===== config.mk =====
export PLATFORM = asap7
export DESIGN_NAME = addsub_pipe
export DESIGN_NICKNAME = d
export VERILOG_FILES = /design/src/rtl/addsub_pipe.sv
export SDC_FILE = /design/constraint.sdc
export NUM_CORES = 1
export LEC_CHECK = 0
export BUFFER_PORTS_ARGS = -buffer_cell BUFx4_ASAP7_75t_R
export CAP_MARGIN = 20
export CORE_MARGIN = 1
export CORE_UTILIZATION = 45
export CORNER = TC
export CTS_BUF_LIST = BUFx8_ASAP7_75t_R
export CTS_CLUSTER_DIAMETER = 40
export DETAILED_ROUTE_END_ITERATION = 7
export PLACE_DENSITY = 0.79
export RECOVER_POWER = 25
export SETUP_SLACK_MARGIN = 50.0
export SLEW_MARGIN = 30
export SYNTH_ARGS = -nofsm -noshare
export SYNTH_HDL_FRONTEND = slang
export SYNTH_SLANG_ARGS = --single-unit

===== constraint.sdc =====
# times in ps, capacitances in fF
create_clock -name clk -period 390 [get_ports clk]
set_input_delay 0 -clock clk [delete_from_list [all_inputs] [get_ports clk]]
set_output_delay 0 -clock clk [all_outputs]
set_load 1 [all_outputs]

===== src/rtl/addsub_pipe.sv =====
`default_nettype none
// ============================================================================
//  Module      : addsub_pipe
//  Description : Pipelined two's-complement add/subtract unit. The carry
//                chain is cut into STAGES equal slices and one slice is
//                resolved per pipeline stage. Valid/ready handshake on both
//                sides with a global stall. Status flags come from the
//                final stage.
//  Revision    : 1.0 - initial release
// ============================================================================
module addsub_pipe #(
    parameter int WIDTH  = 32,   // operand width, multiple of STAGES
    parameter int STAGES = 4     // pipeline depth / number of carry slices (1..8)
) (
    input  logic             clk,
    input  logic             reset,
    input  logic             in_valid,
    output logic             in_ready,
    input  logic [WIDTH-1:0] a,
    input  logic [WIDTH-1:0] b,
    input  logic             sub,
    output logic             out_valid,
    input  logic             out_ready,
    output logic [WIDTH-1:0] result,
    output logic             carry,
    output logic             overflow,
    output logic             zero,
    output logic             negative
);

    localparam int SLICE = WIDTH / STAGES;
    localparam int LAST  = STAGES - 1;
    // Operands only need to travel up to the stage that adds the top slice,
    // so the last stage keeps just the finished result and flags.
    localparam int NOPS  = (STAGES > 1) ? STAGES - 1 : 1;

    // Per-stage pipeline registers
    logic [STAGES-1:0]            valid_q, valid_d;
    logic [STAGES-1:0]            cy_q,    cy_d;     // carry out of the newest slice
    logic [STAGES-1:0][WIDTH-1:0] sum_q,   sum_d;    // slices resolved so far
    logic [NOPS-1:0][WIDTH-1:0]   opa_q,   opa_d;    // operand A riding along
    logic [NOPS-1:0][WIDTH-1:0]   opb_q,   opb_d;    // operand B, already inverted for sub
    logic                         ovf_q,   ovf_d;
    logic                         zero_q,  zero_d;

    // Inputs seen by each stage: ports for stage 0, previous register otherwise
    logic [STAGES-1:0]            si_v;
    logic [STAGES-1:0]            si_c;
    logic [STAGES-1:0][WIDTH-1:0] si_a;
    logic [STAGES-1:0][WIDTH-1:0] si_b;
    logic [STAGES-1:0][WIDTH-1:0] si_sum;

    logic stall;

    // A result waiting on a busy consumer freezes the whole pipe
    assign stall    = valid_q[LAST] & ~out_ready;
    assign in_ready = ~stall;

    // Route each stage's operands: stage 0 from the ports, stage k from stage k-1
    always_comb begin
        si_v   = '0;
        si_c   = '0;
        si_a   = '0;
        si_b   = '0;
        si_sum = '0;
        si_v[0]   = in_valid;
        si_c[0]   = sub;                 // the +1 of a + ~b + 1
        si_a[0]   = a;
        si_b[0]   = sub ? ~b : b;
        si_sum[0] = '0;
        for (int k = 1; k < STAGES; k++) begin
            si_v[k]   = valid_q[k-1];
            si_c[k]   = cy_q[k-1];
            si_a[k]   = opa_q[k-1];
            si_b[k]   = opb_q[k-1];
            si_sum[k] = sum_q[k-1];
        end
    end

    // Each stage adds its own slice and forwards everything else untouched
    always_comb begin
        logic [SLICE:0]   slice_sum;
        logic [WIDTH-1:0] full;
        slice_sum = '0;
        full      = '0;
        valid_d   = '0;
        cy_d      = '0;
        sum_d     = '0;
        opa_d     = '0;
        opb_d     = '0;
        ovf_d     = 1'b0;
        zero_d    = 1'b0;
        for (int k = 0; k < STAGES; k++) begin
            slice_sum = {1'b0, si_a[k][k*SLICE +: SLICE]}
                      + {1'b0, si_b[k][k*SLICE +: SLICE]}
                      + (SLICE+1)'(si_c[k]);
            sum_d[k]                   = si_sum[k];
            sum_d[k][k*SLICE +: SLICE] = slice_sum[SLICE-1:0];
            cy_d[k]                    = slice_sum[SLICE];
            valid_d[k]                 = si_v[k];
        end
        for (int k = 0; k < LAST; k++) begin
            opa_d[k] = si_a[k];
            opb_d[k] = si_b[k];
        end
        // B is pre-inverted for subtract, so one same-sign test covers both ops
        full   = sum_d[LAST];
        ovf_d  = (si_a[LAST][WIDTH-1] == si_b[LAST][WIDTH-1]) &&
                 (full[WIDTH-1] != si_a[LAST][WIDTH-1]);
        zero_d = ~|full;
    end

    // Pipeline registers: cleared on reset, all held together during a stall
    always_ff @(posedge clk) begin
        if (reset) begin
            valid_q <= '0;
            cy_q    <= '0;
            sum_q   <= '0;
            opa_q   <= '0;
            opb_q   <= '0;
            ovf_q   <= 1'b0;
            zero_q  <= 1'b0;
        end else if (!stall) begin
            valid_q <= valid_d;
            cy_q    <= cy_d;
            sum_q   <= sum_d;
            opa_q   <= opa_d;
            opb_q   <= opb_d;
            ovf_q   <= ovf_d;
            zero_q  <= zero_d;
        end
    end

    assign out_valid = valid_q[LAST];
    assign result    = sum_q[LAST];
    assign carry     = cy_q[LAST];
    assign overflow  = ovf_q;
    assign zero      = zero_q;
    assign negative  = sum_q[LAST][WIDTH-1];

endmodule
`default_nettype wire


===== asap7_excerpts/config.mk =====
# Some lines of asap7/config.mk
# A value set with ?= is a default, which the design's own settings replace.
export DONT_USE_CELLS          = *x1p*_ASAP7* *xp*_ASAP7*
export DONT_USE_CELLS          += SDF* ICG*
export PLACE_DENSITY ?= 0.60
export MIN_ROUTING_LAYER       ?= M2
export MIN_CLK_ROUTING_LAYER   ?= M4
export MAX_ROUTING_LAYER       ?= M7

===== asap7_excerpts/tech.lef =====
# Some lines of asap7/lef/asap7_tech_1x_201209.lef
LAYER M1
  TYPE ROUTING ;
  DIRECTION VERTICAL ;
  PITCH 0.036 ;
  WIDTH 0.018 ;
END M1
LAYER M2
  TYPE ROUTING ;
  DIRECTION HORIZONTAL ;
  WIDTH 0.018 ;
  PITCH 0.045 0.036 ;
END M2
LAYER M3
  TYPE ROUTING ;
  DIRECTION VERTICAL ;
  PITCH 0.036 ;
  WIDTH 0.018 ;
END M3
LAYER M4
  TYPE ROUTING ;
  DIRECTION HORIZONTAL ;
  PITCH 0.048 ;
  WIDTH 0.024 ;
END M4
LAYER M5
  TYPE ROUTING ;
  DIRECTION VERTICAL ;
  PITCH 0.048 ;
  WIDTH 0.024 ;
END M5
LAYER M6
  TYPE ROUTING ;
  DIRECTION HORIZONTAL ;
  PITCH 0.064 ;
  WIDTH 0.032 ;
END M6
LAYER M7
  TYPE ROUTING ;
  DIRECTION VERTICAL ;
  PITCH 0.064 ;
  WIDTH 0.032 ;
  TYPE ROUTING ;
  DIRECTION VERTICAL ;
END M7
# Some lines of asap7/lef/asap7sc7p5t_28_R_1x_220121a.lef
SITE asap7sc7p5t
  CLASS CORE ;
  SIZE 0.054 BY 0.270 ;
END asap7sc7p5t

===== asap7_excerpts/setRC.tcl =====
# Some lines of asap7/setRC.tcl
# kohm/um and fF/um, for estimates until the routed wires are extracted.
set_layer_rc -layer M2 -resistance 4.62311E-02 -capacitance 1.84542E-01
set_layer_rc -layer M3 -resistance 3.63251E-02 -capacitance 1.53955E-01
set_layer_rc -layer M4 -resistance 2.03083E-02 -capacitance 1.89434E-01
set_layer_rc -layer M5 -resistance 1.93005E-02 -capacitance 1.71593E-01
set_layer_rc -layer M6 -resistance 1.18619E-02 -capacitance 1.76146E-01
set_layer_rc -layer M7 -resistance 1.25311E-02 -capacitance 1.47030E-01
set_wire_rc -signal -resistance 3.23151E-02 -capacitance 1.73323E-01
set_wire_rc -clock -resistance 5.13971E-02 -capacitance 1.44549E-01

===== asap7_excerpts/cells.lib =====
/* An excerpt, not the whole library; the values are those that the flow read. Cells: for some kinds
   of gate, the type with the most total area after synthesis (run 1). It also covers part of the
   worst setup path after layout (run 1). Delay tables are given for some arcs of that path, cut to
   the rows and columns near its slews and loads. Where several tables fit an arc's edges, the
   slowest sets its delay; tables that set no delay on this path are left out. All files have the
   units and conditions of the first. Other cells, attributes and tables are omitted. */
/* asap7/lib/NLDM/asap7sc7p5t_INVBUF_RVT_TT_nldm_220122.lib.gz */
library (asap7sc7p5t_INVBUF_RVT_TT_nldm_211120) {
  delay_model : table_lookup;
  capacitive_load_unit (1,ff);
  leakage_power_unit : "1pW";
  time_unit : "1ps";
  voltage_unit : "1V";
  input_threshold_pct_fall : 50;
  input_threshold_pct_rise : 50;
  nom_temperature : 25;
  nom_voltage : 0.7;
  output_threshold_pct_fall : 50;
  output_threshold_pct_rise : 50;
  slew_lower_threshold_pct_fall : 10;
  slew_lower_threshold_pct_rise : 10;
  slew_upper_threshold_pct_fall : 90;
  slew_upper_threshold_pct_rise : 90;
  operating_conditions (PVT_0P7V_25C) {
    process : 1;
    temperature : 25;
    voltage : 0.7;
  }
  lu_table_template (delay_template_7x7_x1) {
    variable_1 : input_net_transition;
    variable_2 : total_output_net_capacitance;
  }
  cell (INVx1_ASAP7_75t_R) {
    area : 0.04374;
    leakage_power () {
      value : 51.1588;
    }
    pin (Y) {
      direction : output;
      function : "!A";
      timing () {
        related_pin : "A";
        timing_sense : negative_unate;
        timing_type : combinational;
        cell_fall (delay_template_7x7_x1) {
          index_1 ("10, 20, 40, 80");
          index_2 ("0.72, 1.44, 2.88, 5.76");
          values ( \
            "7.71302, 10.1596, 14.8368, 24.1492", \
            "10.1061, 13.3743, 18.4017, 27.697", \
            "13.269, 17.8226, 24.5832, 35.049", \
            "17.3575, 23.7179, 33.1966, 47.1425" \
          );
        }
      }
    }
    pin (A) {
      direction : input;
      capacitance : 0.619928;
      rise_capacitance : 0.619928;
      fall_capacitance : 0.619647;
    }
  }
}
/* asap7/lib/NLDM/asap7sc7p5t_OA_RVT_TT_nldm_211120.lib.gz */
library (asap7sc7p5t_OA_RVT_TT_nldm_211120) {
  lu_table_template (delay_template_7x7_x1) {
    variable_1 : input_net_transition;
    variable_2 : total_output_net_capacitance;
  }
  cell (OA211x2_ASAP7_75t_R) {
    area : 0.11664;
    leakage_power () {
      value : 158.446;
    }
    pin (Y) {
      direction : output;
      function : "(A1 * B * C) + (A2 * B * C)";
    }
    pin (A1) {
      direction : input;
      capacitance : 0.488092;
      rise_capacitance : 0.483123;
      fall_capacitance : 0.488092;
    }
    pin (A2) {
      direction : input;
      capacitance : 0.516908;
      rise_capacitance : 0.516651;
      fall_capacitance : 0.516908;
    }
    pin (B) {
      direction : input;
      capacitance : 0.393812;
      rise_capacitance : 0.393812;
      fall_capacitance : 0.387549;
    }
    pin (C) {
      direction : input;
      capacitance : 0.404454;
      rise_capacitance : 0.404454;
      fall_capacitance : 0.395856;
    }
  }
  cell (OAI21x1_ASAP7_75t_R) {
    area : 0.11664;
    pin (Y) {
      direction : output;
      function : "(!A1 * !A2) + (!B)";
      timing () {
        related_pin : "A2";
        timing_sense : negative_unate;
        timing_type : combinational;
        cell_rise (delay_template_7x7_x1) {
          index_1 ("10, 20, 40");
          index_2 ("0.72, 1.44");
          values ( \
            "11.6909, 14.5349", \
            "14.1583, 17.2087", \
            "17.7709, 21.4119" \
          );
        }
      }
    }
    pin (A1) {
      direction : input;
      capacitance : 1.1124;
      rise_capacitance : 1.1124;
      fall_capacitance : 1.09705;
    }
    pin (A2) {
      direction : input;
      capacitance : 0.952497;
      rise_capacitance : 0.952497;
      fall_capacitance : 0.952422;
    }
    pin (B) {
      direction : input;
      capacitance : 1.25069;
      rise_capacitance : 1.24855;
      fall_capacitance : 1.25069;
    }
  }
}
/* asap7/lib/NLDM/asap7sc7p5t_SEQ_RVT_TT_nldm_220123.lib */
library (asap7sc7p5t_SEQ_RVT_TT_nldm_220123) {
  cell (DFFHQNx1_ASAP7_75t_R) {
    area : 0.2916;
    leakage_power () {
      value : 229.737;
    }
    pin (QN) {
      direction : output;
      function : "IQN";
    }
    pin (CLK) {
      direction : input;
      capacitance : 0.474736;
      rise_capacitance : 0.474467;
      fall_capacitance : 0.474736;
    }
    pin (D) {
      direction : input;
      capacitance : 0.558822;
      rise_capacitance : 0.558822;
      fall_capacitance : 0.555706;
    }
    ff (IQN,IQNN) {
      clocked_on : "CLK";
      next_state : "!D";
    }
  }
}
/* asap7/lib/NLDM/asap7sc7p5t_SIMPLE_RVT_TT_nldm_211120.lib.gz */
library (asap7sc7p5t_SIMPLE_RVT_TT_nldm_211120) {
  lu_table_template (delay_template_7x7_x1) {
    variable_1 : input_net_transition;
    variable_2 : total_output_net_capacitance;
  }
  cell (FAx1_ASAP7_75t_R) {
    area : 0.20412;
    pin (CON) {
      direction : output;
      function : "(!A * !B) + (!A * !CI) + (!B * !CI)";
      timing () {
        related_pin : "B";
        timing_sense : negative_unate;
        timing_type : combinational;
        when : "(!A * CI)";
        cell_rise (delay_template_7x7_x1) {
          index_1 ("20, 40");
          index_2 ("1.44, 2.88");
          values ( \
            "31.0582, 42.4856", \
            "37.3889, 48.8179" \
          );
        }
      }
    }
    pin (SN) {
      direction : output;
      function : "(A * B * !CI) + (A * !B * CI) + (!A * B * CI) + (!A * !B * !CI)";
    }
    pin (A) {
      direction : input;
      capacitance : 1.82696;
      rise_capacitance : 1.82329;
      fall_capacitance : 1.82696;
    }
    pin (B) {
      direction : input;
      capacitance : 1.99671;
      rise_capacitance : 1.99586;
      fall_capacitance : 1.99671;
    }
    pin (CI) {
      direction : input;
      capacitance : 1.49446;
      rise_capacitance : 1.4923;
      fall_capacitance : 1.49446;
    }
  }
  cell (NAND2x1_ASAP7_75t_R) {
    area : 0.08748;
    leakage_power () {
      value : 91.2355;
    }
    pin (Y) {
      direction : output;
      function : "(!A) + (!B)";
    }
    pin (A) {
      direction : input;
      capacitance : 0.990183;
      rise_capacitance : 0.990183;
      fall_capacitance : 0.953971;
    }
    pin (B) {
      direction : input;
      capacitance : 0.990331;
      rise_capacitance : 0.988843;
      fall_capacitance : 0.990331;
    }
  }
  cell (XNOR2x2_ASAP7_75t_R) {
    area : 0.16038;
    leakage_power () {
      value : 236.537;
    }
    pin (Y) {
      direction : output;
      function : "(A * B) + (!A * !B)";
      timing () {
        related_pin : "B";
        timing_sense : negative_unate;
        timing_type : combinational;
        when : "!A";
        cell_rise (delay_template_7x7_x1) {
          index_1 ("10, 20");
          index_2 ("1.44, 2.88");
          values ( \
            "29.7374, 33.0178", \
            "32.7222, 36.0274" \
          );
        }
      }
    }
    pin (A) {
      direction : input;
      capacitance : 0.972655;
      rise_capacitance : 0.968393;
      fall_capacitance : 0.972655;
    }
    pin (B) {
      direction : input;
      capacitance : 0.940348;
      rise_capacitance : 0.940348;
      fall_capacitance : 0.83577;
    }
  }
}

; ---- Yosys cells after proc, flatten, opt, wreduce, memory -nomap -nowiden
; Index checks and enable logic that the tools add are counted.
[totals]
latchBits = 0
reg_bits = 282
ramBits = 0
in_bits = 69
wordCells = 32
mem_bits_ro = 0
out_inout_bits = 38
memories = 0
[op_classes]
addsub = 8
eq_ne = 2
magnitude_cmp = 0
shifts = 0
bitwise_logic = 4
muxes = 1
n_mul = 0
div_mod_pow = 0
n_reduce_logical = 3
[op_table]
columns = op, n
row1 = 8-bit by 8-bit adder with 9-bit output, 4
row2 = 9-bit by 1-bit adder with 9-bit output, 4
row3 = 32-bit two-way mux, 1
row4 = 32-bit inverter, 1
row5 = 32-bit OR reduction, 1
row6 = 1-bit inverter, 2
row7 = 1-bit bitwise AND, 1
row8 = 1-bit == test, 1
row9 = 1-bit logical AND, 1
row10 = 1-bit zero test, 1
row11 = 1-bit != test, 1

; ---- Logic depth before layout (Yosys ltp)
; Gate-level depths: netlist (run 1).
[depth]
depth_word = 4
depth_mapped = 13
mapped_depth_nobuf = 11

; ---- Worst setup path after synthesis (run 1)
; No wires, ideal clock.
[synth_timing]
path_type = input to register
from = input port sub
to = register sum_q (netlist bit si_sum[39])
stages = 13
path_slack_ps = -2.1
n_path_buf = 3
required_time_ps = 369.9
t_arrival_ps = 371.9
setup_ps = 20.1
cell_sequence = BUFx6f BUFx2 BUFx2 XOR2x2 FAx1 INVx1 FAx1 INVx1 MAJx2 MAJx2 AO221x1 XOR2x2 OA211x2
[synth_between]
elab_chain_cells = 3
[synth_lines]
columns = item, line
row1 = "start, declared", 21  ; input logic sub,
row2 = 32-bit two-way mux, 69  ; si_b[0] = sub ? ~b : b;
row3 = 8-bit by 8-bit adder with 9-bit output, 95  ; + {1'b0, si_b[k][k*SLICE +: SLICE]}
row4 = 9-bit by 1-bit adder with 9-bit output *, 96  ; + (SLICE+1)'(si_c[k]);
row5 = "end signal, assigned", 126  ; sum_q <= sum_d;
row6 = "end, declared", 40  ; logic [STAGES-1:0][WIDTH-1:0] sum_q, sum_d;
; Every way passes the cells marked *; elsewhere a longest branch is shown, timed or not.
; A chain may end at the register's enable or synchronous reset.

; ---- Final worst setup path (run 1)
[layout_timing]
from = register opa_q[88] in the netlist's numbering
to = register zero_q (netlist: zero)
[layout_between]
elab_chain_cells = 4
[layout_lines]
columns = item, line
row1 = "start, declared", 41  ; logic [NOPS-1:0][WIDTH-1:0] opa_q, opa_d;
row2 = "start signal, assigned", 127  ; opa_q <= opa_d;
row3 = 8-bit by 8-bit adder with 9-bit output, 95
row4 = 9-bit by 1-bit adder with 9-bit output, 96
row5 = 32-bit OR reduction, 110  ; zero_d = ~|full;
row6 = 1-bit zero test, 110
row7 = "end signal, assigned", 130  ; zero_q <= zero_d;
row8 = "end, declared", 44  ; logic zero_q, zero_d;
; No other way between the ends.

; ---- The excerpt's cells in the synthesized netlist (run 1)
[synth_cell_usage]
columns = lib_cell, n, total_area_um2
row1 = DFFHQNx1, 186, 54.238
row2 = OA211x2, 181, 21.112
row3 = NAND2x1, 164, 14.347
row4 = XNOR2x2, 41, 6.576
row5 = INVx1, 114, 4.986
row6 = FAx1, 10, 2.041
row7 = OAI21x1, 4, 0.467
row8 = other types (25), 222, 23.561
row9 = total, 922, 127.327

; ---- Cell delays on the worst setup path of the routed design (run 1)
; Loads are pin plus wire capacitance. Wire resistance can move a delay away from a plain table lookup.
[layout_launch]
path_type = register to register
launch_clk_at_ps = 64.7
[layout_path_arcs]
columns = lib_cell, pins, edges, wire_delay_in_ps, in_slew_ps, load_cap_fF, cell_delay_ps, out_arrival_ps
row1 = DFFHQNx1, CLK -> QN, rise -> rise, 0.0, 20.6, 0.70, 51.9, 116.5
row2 = INVx1, A -> Y, rise -> fall, 0.1, 17.3, 2.61, 16.5, 133.0
row3 = FAx1, B -> CON, fall -> rise, 0.1, 21.7, 1.54, 32.3, 165.5
row4 = INVx1, A -> Y, rise -> fall, 0.1, 46.4, 1.68, 19.9, 185.5
row5 = FAx1, CI -> CON, fall -> rise, 0.1, 22.6, 2.05, 34.7, 220.3
row6 = XNOR2x2, B -> Y, rise -> fall, 0.1, 55.3, 0.89, 42.9, 263.3
row7 = XNOR2x2, B -> Y, fall -> rise, 0.1, 10.6, 1.83, 30.7, 294.1
row8 = AND5x1, A -> Y, rise -> rise, 0.1, 15.0, 0.77, 36.9, 331.2
row9 = INVx1, A -> Y, rise -> fall, 0.1, 16.9, 1.17, 11.2, 342.4
row10 = OR5x1, E -> Y, fall -> fall, 0.2, 12.4, 1.21, 50.0, 392.6
row11 = OAI21x1, A2 -> Y, fall -> rise, 0.1, 19.8, 0.76, 14.3, 407.1
[layout_capture]
t_arrival_ps = 407.2
required_time_ps = 442.9
path_slack_ps = 35.7

==> results of run 1 <==
[cell usage in the layout (no fill, tap or decap), drive strengths merged]
| cell | instances |
|---|---|
| NAND2 | 164 |
| OR2 | 18 |
| OR5 | 1 |
| AO21 | 12 |
| AO221 | 6 |
| INV | 125 |
| AOI221 | 1 |
| XOR2 | 32 |
| AO22 | 5 |
| AND5 | 4 |
| FA | 10 |
| OA211 | 181 |
| BUF | 204 |
| CKINVDC | 6 |
| AND3 | 1 |
| XNOR2 | 41 |
| OA22 | 5 |
| DFFHQN | 186 |
| AND2 | 11 |
| OA21 | 12 |
| NOR2 | 5 |
| AOI211 | 1 |
| AND4 | 5 |
| OAI21 | 4 |
| OR4 | 1 |
| OA221 | 2 |
| OR3 | 5 |
| MAJ | 19 |
| AOI21 | 5 |
| AO32 | 1 |
[metrics by stage]
step           instances  instance area (um^2)  power [uW]
2_1_floorplan        922                 127.7       862.4
3_3_place_gp        1090                 137.6       907.3
3_5_place_dp        1090                 137.6       909.9
4_1_cts             1196                 149.1        1320
5_1_grt             1197                 149.5        1350
6_report            1197                 149.5        1317
[cells by family after synthesis]
kind of cell / count (synthesis) / synth area share [%]
simple gates: 215 / 14.95
compound gates: 235 / 21.72
fa+ha+maj: 29 / 3.561
buf+inv: 184 / 7.970
xor+xnor: 73 / 9.195
flops: 186 / 42.60
[per-layer routing]
layer	up-vias	routed length, um
M7	-	0
M6	0	0
M5	0	68
M4	76	130
M3	383	993
M2	4454	960
M1	3348	-
[layout make-up]
class | instances | area share, %
clock inverters | 15 | 1.979
repair buffers | 187 | 11.75
inverters | 116 | 3.500
multi-input cells | 552 | 42.09
clock buffers | 17 | 1.989
well taps | 124 | 2.418
flip-flops and latches | 186 | 36.27
[state kept, by name, summed over array words and instances, names as in the netlist]
register,flops
si_sum,48
opa_d,40
opb_d,40
result,32
opa_q,8
opb_q,8
cy_q,4
valid_q,4
overflow,1
zero,1
[critical path, stage by stage, from the launching register on]
cell	delay [ps]
DFFHQNx1	52
INVx1	16
FAx1	32
INVx1	20
FAx1	35
XNOR2x2	43
XNOR2x2	31
AND5x1	37
INVx1	11
OR5x1	50
OAI21x1	14
[what timing repair did]
item,CTS,global route
pin swaps,4,6
hold buffers,69,0
gates resized for setup,2,3
endpoints found under the hold margin,59,0
setup buffers,5,0
endpoints found under the setup margin,4,7
[final timing paths]
path / start / endpoint / slack (ps) / cells after the start
setup reg to reg: opa_q[88]$_SDFFE_PP0N_ / zero$_SDFFE_PP0N_ / 36 / 10
setup / recovery: opa_q[88]$_SDFFE_PP0N_ / zero$_SDFFE_PP0N_ / 36 / 10
hold / removal: a[2] / si_sum[34]$_SDFFE_PP0N_ / 2 / 4
hold reg to reg: valid_q[2]$_SDFFE_PP0N_ / valid_q[3]$_SDFFE_PP0N_ / 57 / 1
[power by group through the flow]
stage	logic (uW)	registers, uW	clock network, uW
after floorplan	186	676	0
after global routing	254	662	434
after detailed placement	228	682	0
final	243	660	415
after global placement	226	681	0
after CTS	243	660	417
==> results.toml, run 1 <==
[cells_and_area]
nets = 1139
fin_util_pct = 53.19
seq_area_um2 = 54.24
layout-drive-gt1-share_pct = 50.98
diodes = 0
synthToLayoutAreaGrowth_pct = 17.44
multi_input_area_um2 = 62.94
fill_cells = 1337

[global_routing]
grt_pass1_wl_um = 3516
m3_usage_pct = 13.39
grt-ovfl-total = 0
grt_use_total_pct = 7.401
grt_pass1_vias = 7324
grtUsagem4_pct = 2.038
grt_busiest_layer = "M2"
grt_start_max_net_pins = 180
gr-usage-m2_pct = 18.70

[worst_setup_path]
startpoint_type = "flop"
criticalPathCategory = "reg2reg"
critPathMaxFanout = 2
required_ps = 443
end_kind = "flop"
critical_path_arrival_ps = 407

[cts]
clk_latency_ps = 67
cts.sinks = 186
clk_path_buf_depth = 2
cts_max_level = 4
cts_tree = "done"
numCtsBuffers = 17
clk_pin_slew_ps = 21
clockRootBuffer = "BUFx8"

[power_and_ir_drop]
power_density_nw_per_um2 = 8808
leakagePower_uw = 0.1375
p_comb_share_pct = 18.4
clkPwrFrac_pct = 31.5
seq_power_share_pct = 50.1
p_sw_uw = 363.7
ir_drop_mv = 3.275
p_sw_share_pct = 27.62
internal_power_uw = 953.2

[floorplan]
coreArea_um2 = 281.1
die_y_um = 18.82
fp-row-count = 62
dieArea_um2 = 354.2
initial_utilization_pct = 45.29
die_w_um = 18.82
io_pins = 107

[timing]
relSlewSlack_pct = 16.44
tightest_slew_ps = 267.4
fmax_ghz = 2.823
whs_ps = 2.145
slew_viol_final = 0
setup_viol = 0
hold_viol = 0
worst_slack_ps = 35.74
fin_crit_sh_pct = 90.84
fin_worst_skew_ps = 6.189
rsz0062_at_grt = "yes"
fin_crit_ps = 354.3
fin_setup_tns_ps = 0

[route]
dr.pass1.iters = 4
drc = 0
wire_per_inst_um = 1.798
antenna_left = 0
drtIter0Drc = 330
routed_via_density = 6.901
wirelength_um = 2152
vias = 8261

[placement]
gp_congestion = 0.5321
pre_cts_slack_ps = 29.65
port_buffers = 106
dpl.hpwl_um = 1422

[synth]
synthFlopType = "DFFHQNx1"
seq_area_frac_synth_pct = 42.60
ys_warn_count = 1
async_flop_share_pct = 0
syn_area_um2 = 127.3
synth_area_leader_cell = "DFFHQNx1"
netlist_top_cells_count = "186 x DFFHQNx1, 181 x OA211x2, 164 x NAND2x1, 114 x INVx1, 66 x BUFx2"
syn_inst = 922
synth.most_common_cell = "DFFHQNx1"
synth_cell_types = 32
ys_ff_latch = 186
synth_area_leaders = "DFFHQNx1 43%, OA211x2 17%, NAND2x1 11%"
synth_nets = 1001
avgSynthCellArea_um2 = 0.1381
synth_top_area_share_pct = 42.60

[run]
cap_violations = 0

[hold_path]
hold_class = "in2reg"

[status]
status = "complete, no violations"
No activity file was read; power rests on OpenSTA's default activity.
==> inputs of run 2 (changes only) <==
==> constraint.sdc (replaced) <==
# times in ps, capacitances in fF
create_clock -name clk -period 390 [get_ports clk]
set_input_delay 0 -clock clk [delete_from_list [all_inputs] [get_ports clk]]
set_output_delay 0 -clock clk [all_outputs]
set_load 10 [all_outputs]
==> results.toml, run 2 (same netlist as run 1, synthesis figures left out) <==
[route]
antenna_left = 0
routed_via_density = 6.785
wire_per_inst_um = 1.795
vias = 8155
drc = 0
dr.pass1.iters = 4
wl_m3_um = 983
wirelength_um = 2157
drtIter0Drc = 280
wl_m2_um = 1003
m4_wirelength_um = 104

[cts]
numCtsBuffers = 17
clk_latency_ps = 68
cts_tree = "done"
cts.sinks = 186
cts_max_level = 4
clockRootBuffer = "BUFx8"
clk_pin_slew_ps = 20
clk_path_buf_depth = 2

[cells_and_area]
layout_common_cells = "186 x DFFHQNx1, 181 x OA211x2, 164 x NAND2x1, 107 x INVx1, 107 x BUFx2"
diodes = 0
final_cells = 1202
largest_register_ffs = 48
final_area_um2 = 148.9
nets = 1144
multi_input_area_um2 = 62.94
fill_cells = 1309
fin_util_pct = 52.96
final_common_cell = "DFFHQNx1"
seq_area_um2 = 54.24
layout-drive-gt1-share_pct = 51.39
synthToLayoutAreaGrowth_pct = 16.92

[placement]
place_area_um2 = 137.5
dpl.hpwl_um = 1413
port_buffers = 106
place_inst = 1089
gp_congestion = 0.5321

[floorplan]
dieArea_um2 = 354.2
io_pins = 107
initial_utilization_pct = 45.29
fp-row-count = 62
die_y_um = 18.82
die_w_um = 18.82
coreArea_um2 = 281.1

[timing]
fmax_ghz = 2.681
fin_crit_ps = 373.0
tightest_slew_ps = 279.6
fin_setup_tns_ps = 0
setup_viol = 0
hold_viol = 0
slew_viol_final = 0
fin_worst_skew_ps = 6.926
fin_crit_sh_pct = 95.65
rsz0062_at_grt = "yes"
relSlewSlack_pct = 12.62

[status]
status = "complete, no violations"

[worst_setup_path]
end_kind = "primary output"
criticalPathCategory = "reg2out"
r2r_cells = 10
required_ps = 390
critPathMaxFanout = 170
critical_path_arrival_ps = 373
startpoint_type = "flop"

[global_routing]
grt-ovfl-total = 0
grt_pass1_vias = 7365
grt_use_total_pct = 7.384
grt_start_max_net_pins = 180
grt_pass1_wl_um = 3524

[power_and_ir_drop]
leakagePower_uw = 0.1349
power_density_nw_per_um2 = 8911
ir_drop_mv = 3.282

[hold_path]
hold_class = "in2reg"
min_path_cells = 4

[run]
cap_violations = 0
==> run 2: stage by stage <==
step	setup slack [ps]	power (uW)	hold WS, ps
global route	21.99	1361	0.1424
floorplan	37.35	885.5	19.40
global placement	38.48	931.2	34.97
finish	16.97	1327	2.243
CTS	34.00	1335	0.4932
detailed placement	32.59	934.1	35.25
==> run 2: timing repair <==
| item | in CTS | in global routing |
|---|---|---|
| setup buffers | 5 | 5 |
| gates resized for setup | 2 | 4 |
| gates cloned | 0 | 0 |
| pin swaps | 4 | 4 |
| endpoints found under the hold margin | 59 | 1 |
| hold buffers | 69 | 1 |
| setup endpoints to repair | 6 | 6 |
==> run 2: power by group <==
group | switching (uW) | internal, uW | total (uW)
combinational | 113 | 150 | 264
clock | 230 | 173 | 403
sequential | 35.9 | 624 | 660
==> run 2: cell type report <==
| cell class | instances | area share [%] |
|---|---|---|
| Clock inverter | 15 | 1.939 |
| Timing Repair Buffer | 192 | 11.39 |
| Sequential cell | 186 | 36.43 |
| Inverter | 116 | 3.535 |
| Multi-Input combinational cell | 552 | 42.28 |
| Tap cell | 124 | 2.429 |
| Clock buffer | 17 | 1.998 |
==> run 2: metal layers <==
metal | share of wire (%) | GRT usage (%) | up-vias
M1 | - | - | 3359
M5 | 3.1 | 2.302 | 0
M3 | 46 | 13.37 | 315
M6 | 0 | 0 | 0
M4 | 4.8 | 1.809 | 74
M2 | 46 | 18.77 | 4407
M7 | 0 | 0 | -
==> run 2: worst max-delay path, stage by stage, from the launching register on <==
cell and delay (ps):
DFFHQNx1 66, NOR2x1 37, INVx5 15, BUFx12f 45, BUFx4f 60
==> run 2: final timing paths <==
path	startpoint	slack, ps	to
worst max register to register	cy_q[2]$_SDFFE_PP0N_	34	zero$_SDFFE_PP0N_
worst max-delay path	valid_q[3]$_SDFFE_PP0N_	17	in_ready
worst min-delay path	b[8]	2	opb_d[40]$_SDFFE_PP0N_
worst min register to register	valid_q[2]$_SDFFE_PP0N_	53	valid_q[3]$_SDFFE_PP0N_
